--- src/rtl/online_sd_to_tc.sv ---
// Purpose: on-the-fly conversion of an MSD-first borrow-save digit stream into a two's-complement word.
// Latency: out_valid rises on the edge that accepts the final digit of a frame (no extra pipeline stage).
// Backpressure: only a final digit that would overwrite an unread result is stalled; earlier digits flow.
module online_sd_to_tc #(
    parameter int Stage = 8
) (
    input  logic             clk,
    input  logic             rst,
    input  logic             in_valid,
    output logic             in_ready,
    input  logic [1:0]       in_digit,
    output logic             out_valid,
    input  logic             out_ready,
    output logic [Stage:0]   out_data
);

    localparam int CW = $clog2(Stage) + 1;
    localparam logic [CW-1:0] LAST_CNT = CW'(Stage - 1);

    typedef enum logic {
        EMPTY = 1'b0,
        FULL  = 1'b1
    } state_t;

    state_t         state_q, state_d;
    logic [Stage:0] q_q, q_d;
    logic [Stage:0] qm_q, qm_d;
    logic [Stage:0] out_data_q, out_data_d;
    logic [CW-1:0]  cnt_q, cnt_d;

    logic           dig_pos;
    logic           dig_neg;
    logic           last_digit;
    logic           xfer;
    logic           fin;
    logic [Stage:0] q_next;
    logic [Stage:0] qm_next;

    // Digit decode, handshake and the Q/QM shift-append candidates for this digit.
    always_comb begin
        dig_pos    = in_digit[1] & ~in_digit[0];
        dig_neg    = in_digit[0] & ~in_digit[1];
        last_digit = (cnt_q == LAST_CNT);
        in_ready   = !((state_q == FULL) && !out_ready && last_digit);
        xfer       = in_valid && in_ready;
        fin        = xfer && last_digit;
        // Zero digit (00 or 11) is the default: Q appends 0, QM appends 1.
        q_next     = {q_q[Stage-1:0], 1'b0};
        qm_next    = {qm_q[Stage-1:0], 1'b1};
        if (dig_pos) begin
            q_next  = {q_q[Stage-1:0], 1'b1};
            qm_next = {q_q[Stage-1:0], 1'b0};
        end else if (dig_neg) begin
            q_next  = {qm_q[Stage-1:0], 1'b1};
            qm_next = {qm_q[Stage-1:0], 1'b0};
        end
    end

    // Datapath next state: accumulate accepted digits, capture and reinitialise on the final one.
    always_comb begin
        q_d        = q_q;
        qm_d       = qm_q;
        cnt_d      = cnt_q;
        out_data_d = out_data_q;
        if (xfer) begin
            if (last_digit) begin
                out_data_d = q_next;
                q_d        = '0;
                qm_d       = '1;
                cnt_d      = '0;
            end else begin
                q_d   = q_next;
                qm_d  = qm_next;
                cnt_d = cnt_q + 1'b1;
            end
        end
    end

    // Output-side FSM: a new result always wins over the pending one being drained.
    always_comb begin
        state_d = state_q;
        case (state_q)
            EMPTY: if (fin) state_d = FULL;
            FULL: begin
                if (fin)            state_d = FULL;
                else if (out_ready) state_d = EMPTY;
            end
            default: state_d = EMPTY;
        endcase
    end

    // State registers with synchronous reset; a partial frame is discarded on reset.
    always_ff @(posedge clk) begin
        if (rst) begin
            state_q    <= EMPTY;
            q_q        <= '0;
            qm_q       <= '1;
            cnt_q      <= '0;
            out_data_q <= '0;
        end else begin
            state_q    <= state_d;
            q_q        <= q_d;
            qm_q       <= qm_d;
            cnt_q      <= cnt_d;
            out_data_q <= out_data_d;
        end
    end

    assign out_valid = (state_q == FULL);
    assign out_data  = out_data_q;

endmodule

--- config.mk ---
export PLATFORM = ihp-sg13g2
export DESIGN_NAME = online_sd_to_tc
export DESIGN_NICKNAME = d
export VERILOG_FILES = /design/src/rtl/online_sd_to_tc.sv
export SDC_FILE = /design/constraint.sdc
export NUM_CORES = 1
export LEC_CHECK = 0
export ABC_CLOCK_PERIOD_IN_PS = 1200
export BUFFER_PORTS_ARGS = -buffer_cell sg13g2_buf_2
export CORE_UTILIZATION = 50
export DETAILED_ROUTE_END_ITERATION = 12
export HOLD_SLACK_MARGIN = 0.15
export PLACE_DENSITY = 0.77
export SLEW_MARGIN = 20
export SYNTH_ARGS = -nofsm -noshare
export SYNTH_HDL_FRONTEND = slang
export SYNTH_SLANG_ARGS = --single-unit
--- constraint.sdc ---
create_clock -name clk -period 1.2 [get_ports clk]
set_clock_uncertainty 0.05 [all_clocks]
set_input_delay 0.06 -clock clk [delete_from_list [all_inputs] [get_ports clk]]
set_output_delay 0.06 -clock clk [all_outputs]
set_load 0.02 [all_outputs]
== After elaboration in Yosys (flattened, before gate mapping) ==
Cells that the tools add are included.
Cells by class
  equal/unequal tests: 1
  add/subtract/negate cells: 1
  bitwise gates (word level): 5
  reductions and logical operators: 7
  mux-type cells: 11
Operator list (number)
  two-way mux 8 bit: 3
  two-way mux 9 bit: 2
  adder 4 x 1 -> 4 bit, second input constant: 1
  equality test 4 x 3 -> 1 bit, second input constant: 1
  logical AND 1 bit: 4
  two-way mux 1 bit: 4
  two-way mux 4 bit: 1
  inverter 1 bit: 3
  AND 1 bit: 2
  logical NOT 1 bit: 2
  case mux 1 bit (2 select lines): 1
  AND reduction 2 bit: 1
Storage, ports and cells
  input bits: 6
  register bits: 30

== Logic depth before layout (Yosys ltp) ==
Gate-level depths: netlist of the first run.
  word-level depth: 8
  depth in mapped cells: 6

== Worst setup path before layout of the first run ==
No wires, ideal clock.
  kind: reg2reg
  from: register state_q, in the netlist out_valid
  to: register q_q[1]
  required time: 1.033 ns
  path slack: -0.136 ns
  path buffers: 1
  arrival time: 1.170 ns
  stages on the path, launching flop included: 6
  clock period less this slack: 1.336 ns
  setup time: 0.117 ns
  cells stage by stage: dfrbpq_1 nor2b_2 nand4_1 a21oi_2 buf_8 a21o_1
On the way
  cells in the longest elaborated chain, start to end: 4
Ends and longest elaborated chain
  from (decl): RTL line 25  | state_t state_q, state_d;
  from (signal assigned): RTL line 101  | state_q <= state_d;
  logical AND 1 bit (2 in series): RTL line 44  | in_ready = !((state_q == FULL) && !out_ready && last_digit);
  logical NOT 1 bit: RTL line 44
  via in_ready: RTL line 10  | output logic in_ready,
  logical AND 1 bit: RTL line 45  | xfer = in_valid && in_ready;
  to (signal assigned): RTL line 102  | q_q <= q_d;
  to (decl): RTL line 26  | logic [Stage:0] q_q, q_d;
The timed path passes the listed nets, and every way through them passes these cells.
A chain may end at the register's enable or synchronous reset.

== Final worst setup path of the first run ==
  from: input port out_ready
  to: output port in_ready
On the way
  cells in the longest elaborated chain, start to end: 4
Ends and longest elaborated chain
  from (decl): RTL line 13  | input logic out_ready,
  logical NOT 1 bit: RTL line 44
  logical AND 1 bit (2 in series): RTL line 44
  logical NOT 1 bit: RTL line 44
  to (decl): RTL line 10
No other way between the ends.

==> results by group, run 1 <==
CTS
  – H-tree Lvls: 3
  – CTS clk-pin slew, worst paths: 0.04 ns
  – Worst skew pair latency: 0.22 ns
  – Sink Count: 30
  – CTS tree: built
  – Inserted Clock Buffers: 9
  – Clock root buffer master: buf_4
  – Clock Path Buffers: 2

Synthesis
  – Synth top area cells: dfrbpq_1 55%, mux2_1 5.4%, nor2_1 4.9%
  – YS warnings: 1
  – Post-synth top area cell: dfrbpq_1
  – Synthesized cell area: 2670 sq um
  – Synth cell types: 26
  – Synth Instances: 153
  – Sequential fraction of the synthesis area: 55.1%
  – Synth Register Bits: 30
  – Synth top area share: 55.1%
  – Avg Cell Area, Syn: 17.4 sq um
  – Main synth FF type: dfrbpq_1

Die
  – Die W: 108 um
  – Core area: 4930 sq um
  – Die Area: 11700 sq um
  – Well Taps: 0
  – Die Ht: 108 um
  – Boundary pin count: 17
  – Initial core utilization: 54.0%
  – Rows: 18

Detailed routing
  – DRC Markers: 0
  – Wire length on Metal2: 2.38 mm
  – Routed WL per cell: 18.8 um
  – Initial DRC count: 86
  – Detailed Routing Iterations Pass 1: 4
  – Via/cell ratio: 5.28
  – Metal3 wire length: 1.81 mm
  – Antenna viol nets, final: 0
  – Routed WL: 4.28 mm
  – Metal4 WL: 92 um
  – Total vias in the final route: 1198

Worst setup path
  – CP Class: input pin to output pin
  – FF-to-FF End: q_q[4]
  – Setup crit start kind: input pin
  – R2r setup slk: 0.06 ns
  – CP arrival: 1.09 ns
  – CP Capture Type: output pin
  – Req. time, crit path: 1.09 ns
  – Worst Path Max Fanout: 4
  – Worst R2R Path Depth: 5
  – R2R Path Start: out_valid

Place
  – Post-detail-place hpwl: 3.27 mm
  – GPL Wtd Cong: 0.481
  – Place WS: 0.0797 ns
  – Placed inst area: 3070 sq um
  – Port bufs: 16

Global routing
  – Total track usage: 5.42%
  – Vias in the first global route: 1208
  – Initial antenna violation count: 0
  – GR Overflow Total: 0
  – First-pass GRT wire length: 7.04 mm
  – Largest net degree at the start of global routing: 9

Layout
  – Design area: 3350 sq um
  – Synth-to-layout area growth: 25.6%
  – Nets: 228
  – Antenna fix cells: 0
  – Area of the multi-input gates: 1080 sq um
  – Layout cell share with drive strength beyond 1: 16.3%
  – Register area: 1470 sq um
  – Fillers: 243

Hold path
  – Worst hold start: in_digit[1]
  – HP Class: input pin to flip-flop
  – WHS Endpoint: out_data[0]
  – Hold Crit Depth: 4

Timing
  – Max-fanout violation count: 0
  – FMAX: 0.836 GHz
  – Final worst path period share: 99.7%
  – Actual slew at the worst max-slew pin: 0.332 ns
  – Relative slew margins: 86.8%
  – Final hold vios: 0
  – Final setup viols: 0
  – Slew Limit Fails: 0
  – Post-route setup TNS: 0 ns
  – Fin crit period: 1.20 ns
  – Final WS setup: 0.00319 ns

Status
  – Status: finished, final reports clean

Power
  – Pleak: 117 nW
  – Max VDD drop: 0.00259 V
  – Pwr Density: 625 nW/um^2

Job
  – Max cap viols: 0
cell families (layout without fill, tap and decap cells):
| kind of cell | after synthesis | count (layout) | synth area share, % |
|---|---|---|---|
| muxes | 9 | 9 | 6.20 |
| other | 1 | 30 | 0.272 |
| AOI/OAI and AO/OA | 31 | 31 | 12.2 |
| DFF | 30 | 30 | 55.1 |
| buffers and inverters | 17 | 62 | 4.70 |
| and+or+nand+nor | 65 | 65 | 21.5 |
metrics by stage:
step	hold WS (ns)	utilization (%)	power, mW	cells
finish	0.172	67.9	2.09	227
global route	0.173	67.9	2.17	227
CTS	0.162	67.5	2.10	226
detailed placement	0.191	62.3	1.52	205
global placement	0.190	62.3	1.51	205
floorplan	0.169	-	1.49	182
area by class of cell:
cell class,count,area share (%)
Clock buffer,14,4.99
Clock inverter,2,0.325
Inverter,9,1.46
Multi-Input combinational cell,105,32.3
Sequential cell,30,44.0
Tie cell,30,6.50
Timing Repair Buffer,37,10.4
how the worst max path moves through the flow:
stage / startpoint / end / slack [ns] / depth (start not counted)
global route: out_ready / in_ready / -0.02 / 6
floorplan: out_valid / q_q[1] / -0.05 / 5
finish: out_ready / in_ready / 0.003 / 6
global placement: cnt_q[3] / out_data[5] / 0.14 / 5
detailed placement: cnt_q[3] / out_data[7] / 0.08 / 5
CTS: in_valid / out_data[7] / 0.01 / 7
critical path: stages:
cell           delay [ns]
dlygate4sd3_1        0.37
buf_2                0.09
nor2b_2              0.08
nand4_1              0.24
buf_2                0.15
buf_2                0.10
synthesized netlist by cell type, types with 2 or more instances:
cell type / instances
a21o_1: 7
a21oi_1: 7
a22oi_1: 7
and3_1: 2
buf_1: 6
dfrbpq_1: 30
inv_1: 9
mux2_1: 8
nand2_1: 8
nand2b_1: 6
nand3_1: 2
nor2_1: 18
nor2b_1: 10
nor2b_2: 2
nor3_1: 12
o21ai_1: 9
state kept, by name, indices dropped and copies added, names as in the netlist:
| signal | count |
|---|---|
| q_q | 8 |
| out_valid | 1 |
| qm_q | 8 |
| cnt_q | 4 |
| out_data | 9 |
power breakdown:
group	internal [mW]	total, mW	switching [mW]
clock	0.325	0.576	0.251
sequential	1.37	1.38	0.0157
combinational	0.0671	0.136	0.0691
total	1.76	2.09	0.336
repair_timing:
action / 4_1_cts / 5_1_grt
setup buffers: 0 / 1
endpoints found under the setup margin: 0 / 7
hold buffers: 5 / 0
resized for setup: 0 / 2
hold endpoints to repair: 9 / 0
metal layers:
layer	GRT usage, %	part of all wire (%)	up-vias
Metal1	-	-	656
Metal2	14.1	56	519
Metal3	8.33	42	23
Metal4	0	2.2	0
Metal5	0	0	-
placed cells by master (no fill, tap or decap):
cell	netlist	final
a21o_1	7	7
a21oi_1	7	7
a21oi_2	1	1
a22oi_1	7	7
and3_1	2	2
and4_2	1	1
buf_1	6	18
buf_2	1	19
buf_4	0	9
dfrbpq_1	30	28
dfrbpq_2	0	2
dlygate4sd3_1	0	5
inv_1	9	11
mux2_1	8	8
mux2_2	1	1
nand2_1	8	8
nand2b_1	6	6
nand3_1	2	2
nand4_1	1	1
nor2_1	18	18
nor2b_1	10	10
nor2b_2	2	2
nor3_1	12	11
nor3_2	0	1
nor4_2	0	1
o21ai_1	9	9
or2_1	1	1
or4_1	1	1
tiehi	1	30
Note: power is estimated with default switching activity, not from simulation.
==> run 2, diff against run 1 <==
--- a/config.mk
+++ b/config.mk
@@ -9,6 +9,6 @@
 export BUFFER_PORTS_ARGS = -buffer_cell sg13g2_buf_2
-export CORE_UTILIZATION = 50
+export CORE_UTILIZATION = 31
 export DETAILED_ROUTE_END_ITERATION = 12
 export HOLD_SLACK_MARGIN = 0.15
-export PLACE_DENSITY = 0.77
+export PLACE_DENSITY = 0.52
 export SLEW_MARGIN = 20
==> constraint.sdc (replaced) <==
create_clock -name clk -period 1.2 [get_ports clk]
set_clock_uncertainty 0.05 [all_clocks]
set_input_delay 0.12 -clock clk [delete_from_list [all_inputs] [get_ports clk]]
set_output_delay 0.12 -clock clk [all_outputs]
set_load 0.02 [all_outputs]
==> run 2 against run 1 <==
Effect of this change:
- combinational power shrank 3%
- sequential cell count is the same
- hold slack gained 0.010 ns
- cell count grew 0.88%
- die area grew 40%
- critical endpoint unchanged
- largest cell class unchanged
- highest routed layer unchanged
==> results by group, run 2 (synthesized netlist as in run 1, its figures left out) <==
Status
  – Status: finished, final reports clean

Power
  – Pleak: 325 nW (+180%)
  – Reported net switching power: 0.349 mW (+4.1%)
  – Sequential power share: 65.6% (-0.4 points)
  – Switch share: 16.6% (+0.57 points)
  – Cell-internal power: 1.76 mW (-0.14%)
  – Clock share of power: 28.2% (+0.7 points)
  – Max VDD drop: 0.00517 V (+100%)
  – Logic pwr share: 6.3% (-0.2 points)
  – Pwr Density: 627 nW/um^2 (+0.33%)

Die
  – Well Taps: 0 (unchanged)
  – Boundary pin count: 17 (unchanged)
  – Initial core utilization: 31.9% (-22 points)
  – Core area: 8360 sq um (+70%)
  – Die Area: 16300 sq um (+40%)
  – Die W: 128 um (+18%)
  – Die Ht: 128 um (+18%)
  – Rows: 24 (+6)

Timing
  – Relative slew margins: 93.5% (+6.7 points)
  – Final worst path period share: 94.5% (-5.2 points)
  – Final setup viols: 0 (unchanged)
  – Final WS setup: 0.0655 ns (+0.0623 ns)
  – Fin crit period: 1.13 ns (-0.0623 ns)
  – Actual slew at the worst max-slew pin: 0.163 ns (-0.168 ns)
  – Slew Limit Fails: 0 (unchanged)
  – Max-fanout violation count: 0 (unchanged)
  – FMAX: 0.881 GHz (+5.5%)
  – Post-route setup TNS: 0 ns (unchanged)
  – Final hold vios: 0 (unchanged)

CTS
  – H-tree Lvls: 3 (unchanged)
  – CTS clk-pin slew, worst paths: 0.04 ns (about the same)
  – Inserted Clock Buffers: 9 (unchanged)
  – CTS tree: built
  – Sink Count: 30 (unchanged)
  – Worst skew pair latency: 0.22 ns (about the same)
  – Clock Path Buffers: 2 (unchanged)
  – Clock root buffer master: buf_4

Job
  – Max cap viols: 0 (unchanged)

Detailed routing
  – Initial DRC count: 44 (-49%)
  – Antenna viol nets, final: 0 (unchanged)
  – Metal4 WL: 50 um (-46%)
  – Top routing layer in use: Metal4
  – Routed WL per cell: 20.0 um (+5.9%)
  – Wire length on Metal2: 2.47 mm (+3.8%)
  – Detailed Routing Iterations Pass 1: 4 (unchanged)
  – Total vias in the final route: 1191 (-0.58%)
  – Metal3 wire length: 2.05 mm (+13%)
  – Routed WL: 4.57 mm (+6.8%)
  – Via/cell ratio: 5.20 (-1.5%)
  – DRC Markers: 0 (unchanged)

Layout
  – Fillers: 534 (+120%)
  – Largest register FFs: 9 (unchanged)
  – Design area: 3350 sq um (+0.22%)
  – Non-filler cells, final: 229 (+0.88%)
  – Layout cell share with drive strength beyond 1: 16.6% (+0.29 points)
  – Antenna fix cells: 0 (unchanged)
  – Core Util, Final: 40.1% (-28 points)
  – Synth-to-layout area growth: 25.9%
  – Most frequent cells in the layout: 30 x tiehi, 28 x dfrbpq_1, 20 x buf_1, 20 x buf_2, 18 x nor2_1
  – Nets: 230 (+0.88%)
  – Most common cell after layout, fill and taps aside: tiehi

Worst setup path
  – CP Capture Type: output pin
  – Worst Path Max Fanout: 4 (unchanged)
  – CP Class: flip-flop to output pin
  – Req. time, crit path: 1.03 ns (-0.06 ns)
  – CP arrival: 0.96 ns (-0.13 ns)
  – Setup crit start kind: flip-flop

Global routing
  – Largest net degree at the start of global routing: 9 (unchanged)
  – Total track usage: 4.24% (-1.2 points)
  – First-pass GRT wire length: 7.10 mm (+0.82%)
  – GR Overflow Total: 0 (unchanged)
  – Vias in the first global route: 1187 (-1.7%)
  – Initial antenna violation count: 0 (unchanged)

Place
  – GPL Wtd Cong: 0.455 (-5.4%)
  – Post-detail-place hpwl: 3.23 mm (-1.1%)
  – Placed inst area: 3080 sq um (+0.18%)
  – Port bufs: 16 (unchanged)
  – Place WS: 0.0484 ns (-0.0313 ns)
  – # placed instances: 206 (+0.49%)

Hold path
  – HP Class: input pin to flip-flop
run 2: critical path: stages, from the launching register on:
cell and delay, ns:
dfrbpq_2 0.20, nor2b_2 0.13, nand4_1 0.18, buf_2 0.13
buf_2 0.10
run 2: repair_timing:
item                                    in CTS  in global routing
pin swaps                                    1                  1
gates resized for setup                      0                  4
endpoints found under the setup margin       1                 17
hold buffers                                 4                  0
endpoints found under the hold margin        4                  0
setup buffers                                1                  2
run 2: path summary, 6_finish.rpt:
check	from	endpoint	slack (ns)	cells past startpoint
worst max-delay path	cnt_q[2]	in_ready	0.07	4
worst max register to register	cnt_q[2]	q_q[5]	0.07	6
worst min-delay path	out_ready	out_valid	0.18	4
worst min register to register	cnt_q[2]	cnt_q[3]	0.26	1
run 2: power by group through the flow:
stage	sequential [mW]	clock, mW	combinational, mW
finish	1.38	0.593	0.132
global route	1.38	0.660	0.146
CTS	1.38	0.612	0.130
detailed placement	1.40	0	0.123
global placement	1.39	0	0.125
floorplan	1.39	0	0.0986
run 2: layout make-up:
class / count / area, sq um / area share [%]
Inverter: 9 / 49.0 / 1.46
Sequential cell: 30 / 1470 / 43.9
Tie cell: 30 / 218 / 6.49
Clock buffer: 14 / 167 / 4.98
Clock inverter: 2 / 10.9 / 0.324
Multi-Input combinational cell: 105 / 1080 / 32.2
Timing Repair Buffer: 39 / 356 / 10.6
run 2: per-stage QoR:
step	power, mW	hold WS, ns
after floorplan	1.49	0.216
after global placement	1.52	0.228
after detailed placement	1.52	0.230
after CTS	2.12	0.181
after global routing	2.19	0.181
final	2.10	0.183
run 2: routing by layer:
metal / vias up / global-route usage, %
Metal1: 661 / -
Metal2: 519 / 11.0
Metal3: 11 / 6.47
Metal4: 0 / 0
Metal5: - / 0
==> run 3, diff against run 2 <==
- CELL_PAD_IN_SITES_DETAIL_PLACEMENT: not set -> 2
- CELL_PAD_IN_SITES_GLOBAL_PLACEMENT: not set -> 2
- CORE_MARGIN: not set -> 22
- PLACE_DENSITY: 0.52 -> 0.7
==> run 3 against run 2 <==
Effect of this change:
- maximum frequency down 1.8%
- utilization down 0.83 points
- non-clock buffer count down 3
- hold slack better by 0.033 ns
- clock-buffer cell count down 5
- clock power down 12%
- critical path type is now input pin to flip-flop
- critical endpoint is now cnt_q[1]
- largest cell class unchanged
==> results by group, run 3 (synthesized netlist as in run 1, its figures left out) <==
Detailed routing
  – Metal4 WL: 9 um (-82%)
  – Metal3 wire length: 2.28 mm (+11%)
  – Routed WL per cell: 23.7 um (+19%)
  – Antenna viol nets, final: 0 (unchanged)
  – DRC Markers: 0 (unchanged)
  – Detailed Routing Iterations Pass 1: 4 (unchanged)
  – Top routing layer in use: Metal4
  – Wire length on Metal2: 2.96 mm (+20%)
  – Via/cell ratio: 5.31 (+2.1%)
  – Initial DRC count: 52 (+18%)
  – Routed WL: 5.25 mm (+15%)
  – Total vias in the final route: 1174 (-1.4%)

CTS
  – CTS tree: built
  – CTS clk-pin slew, worst paths: 0.04 ns (about the same)
  – Worst skew pair latency: 0.22 ns (about the same)
  – Clock root buffer master: buf_4
  – Sink Count: 30 (unchanged)
  – Inserted Clock Buffers: 9 (unchanged)
  – Clock Path Buffers: 2 (unchanged)
  – H-tree Lvls: 3 (unchanged)

Layout
  – Core Util, Final: 39.3% (-0.83 points)
  – Nets: 227 (-1.3%)
  – Most common cell after layout, fill and taps aside: tiehi
  – Antenna fix cells: 0 (unchanged)
  – Fillers: 576 (+7.9%)
  – Most frequent cells in the layout: 30 x tiehi, 28 x dfrbpq_1, 23 x buf_2, 18 x nor2_1
  – Synth-to-layout area growth: 23.9%
  – Layout cell share with drive strength beyond 1: 18.6% (+2.0 points)
  – Largest register FFs: 9 (unchanged)
  – Area of the multi-input gates: 1080 sq um (unchanged)
  – Register area: 1470 sq um (unchanged)

Die
  – Initial core utilization: 31.7% (-0.17 points)
  – Well Taps: 0 (unchanged)
  – Die Area: 18700 sq um (+15%)
  – Core area: 8400 sq um (+0.52%)
  – Die W: 137 um (+7.0%)
  – Rows: 24 (unchanged)
  – Boundary pin count: 17 (unchanged)
  – Die Ht: 137 um (+7.0%)

Power
  – Pwr Density: 618 nW/um^2 (-1.5%)
  – Max VDD drop: 0.00415 V (-20%)
  – Pleak: 327 nW (+0.54%)
  – Total power: 2.04 mW (-3.1%)

Timing
  – Final worst path period share: 96.3% (+1.7 points)
  – Actual slew at the worst max-slew pin: 0.168 ns (+0.00487 ns)
  – Max-fanout violation count: 0 (unchanged)
  – Final hold vios: 0 (unchanged)
  – Relative slew margins: 93.3% (-0.19 points)
  – Final setup viols: 0 (unchanged)
  – FMAX: 0.865 GHz (-1.8%)
  – Slew Limit Fails: 0 (unchanged)
  – Fin crit period: 1.16 ns (+0.0210 ns)
  – Final WS setup: 0.0445 ns (-0.0210 ns)

Worst setup path
  – Setup crit start kind: input pin
  – R2R Path Start: out_valid
  – CP Capture Type: flip-flop
  – Req. time, crit path: 1.25 ns (+0.22 ns)
  – CP Class: input pin to flip-flop
  – Worst R2R Path Depth: 6 (unchanged)
  – CP arrival: 1.21 ns (+0.25 ns)
  – Worst Path Max Fanout: 7 (+3)
  – Critical Path Start: rst

Hold path
  – Hold Crit Depth: 3 (-1)
  – Worst hold start: in_valid
  – HP Class: input pin to flip-flop

Place
  – Post-detail-place hpwl: 3.90 mm (+21%)
  – GPL Wtd Cong: 0.469 (+3.1%)
  – Port bufs: 16 (unchanged)
  – Place WS: 0.0111 ns (-0.0373 ns)

Job
  – Max cap viols: 0 (unchanged)

Global routing
  – Total track usage: 4.16% (-0.079 points)
  – GR Overflow Total: 0 (unchanged)
  – Vias in the first global route: 1314 (+11%)
  – First-pass GRT wire length: 8.10 mm (+14%)
  – Largest net degree at the start of global routing: 9 (unchanged)
  – Initial antenna violation count: 0 (unchanged)

Status
  – Status: finished, final reports clean
==> run 3: what timing repair did <==
action	CTS	global route
setup buffers	2	1
endpoints found under the setup margin	3	18
pin swaps	1	1
gates resized for setup	0	4
gates cloned	0	0
endpoints found under the hold margin	5	0
hold buffers	4	0
==> run 3: worst paths after layout <==
| check | to | slack (ns) |
|---|---|---|
| max | cnt_q[1] | 0.04 |
| min | cnt_q[3] | 0.22 |
| max reg2reg | qm_q[0] | 0.07 |
| min reg2reg | cnt_q[3] | 0.26 |
==> run 3: routing by layer <==
layer,GRT usage [%],vias up
Metal1,-,654
Metal2,10.8,518
Metal3,6.38,2
Metal4,0,0
Metal5,0,-
==> run 3: critical path: stages <==
cell and delay, ns:
dlygate4sd3_1 0.36, buf_2 0.11, buf_2 0.12, nor3_1 0.11, dlygate4sd3_1 0.39
==> run 3: power by group <==
| part | internal [mW] | switching [mW] |
|---|---|---|
| registers | 1.37 | 0.0161 |
| clock network | 0.278 | 0.240 |
| logic | 0.0671 | 0.0719 |
==> run 3: per-stage QoR <==
stage | setup TNS [ns] | std cells | hold slack (ns) | cell area [sq um]
global route | -0.00326 | 221 | 0.220 | 3300
CTS | 0 | 220 | 0.204 | 3280
finish | 0 | 221 | 0.215 | 3300
global placement | 0 | 203 | 0.231 | 3060
detailed placement | 0 | 203 | 0.247 | 3060
floorplan | -0.373 | 182 | 0.216 | 2890
==> run 3: layout make-up <==
class / instances / area share (%)
clock buffers: 9 / 3.96
clock inverters: 2 / 0.330
inverters: 9 / 1.48
multi-input cells: 105 / 32.7
flip-flops and latches: 30 / 44.6
tie cells: 30 / 6.59
repair buffers: 36 / 10.3
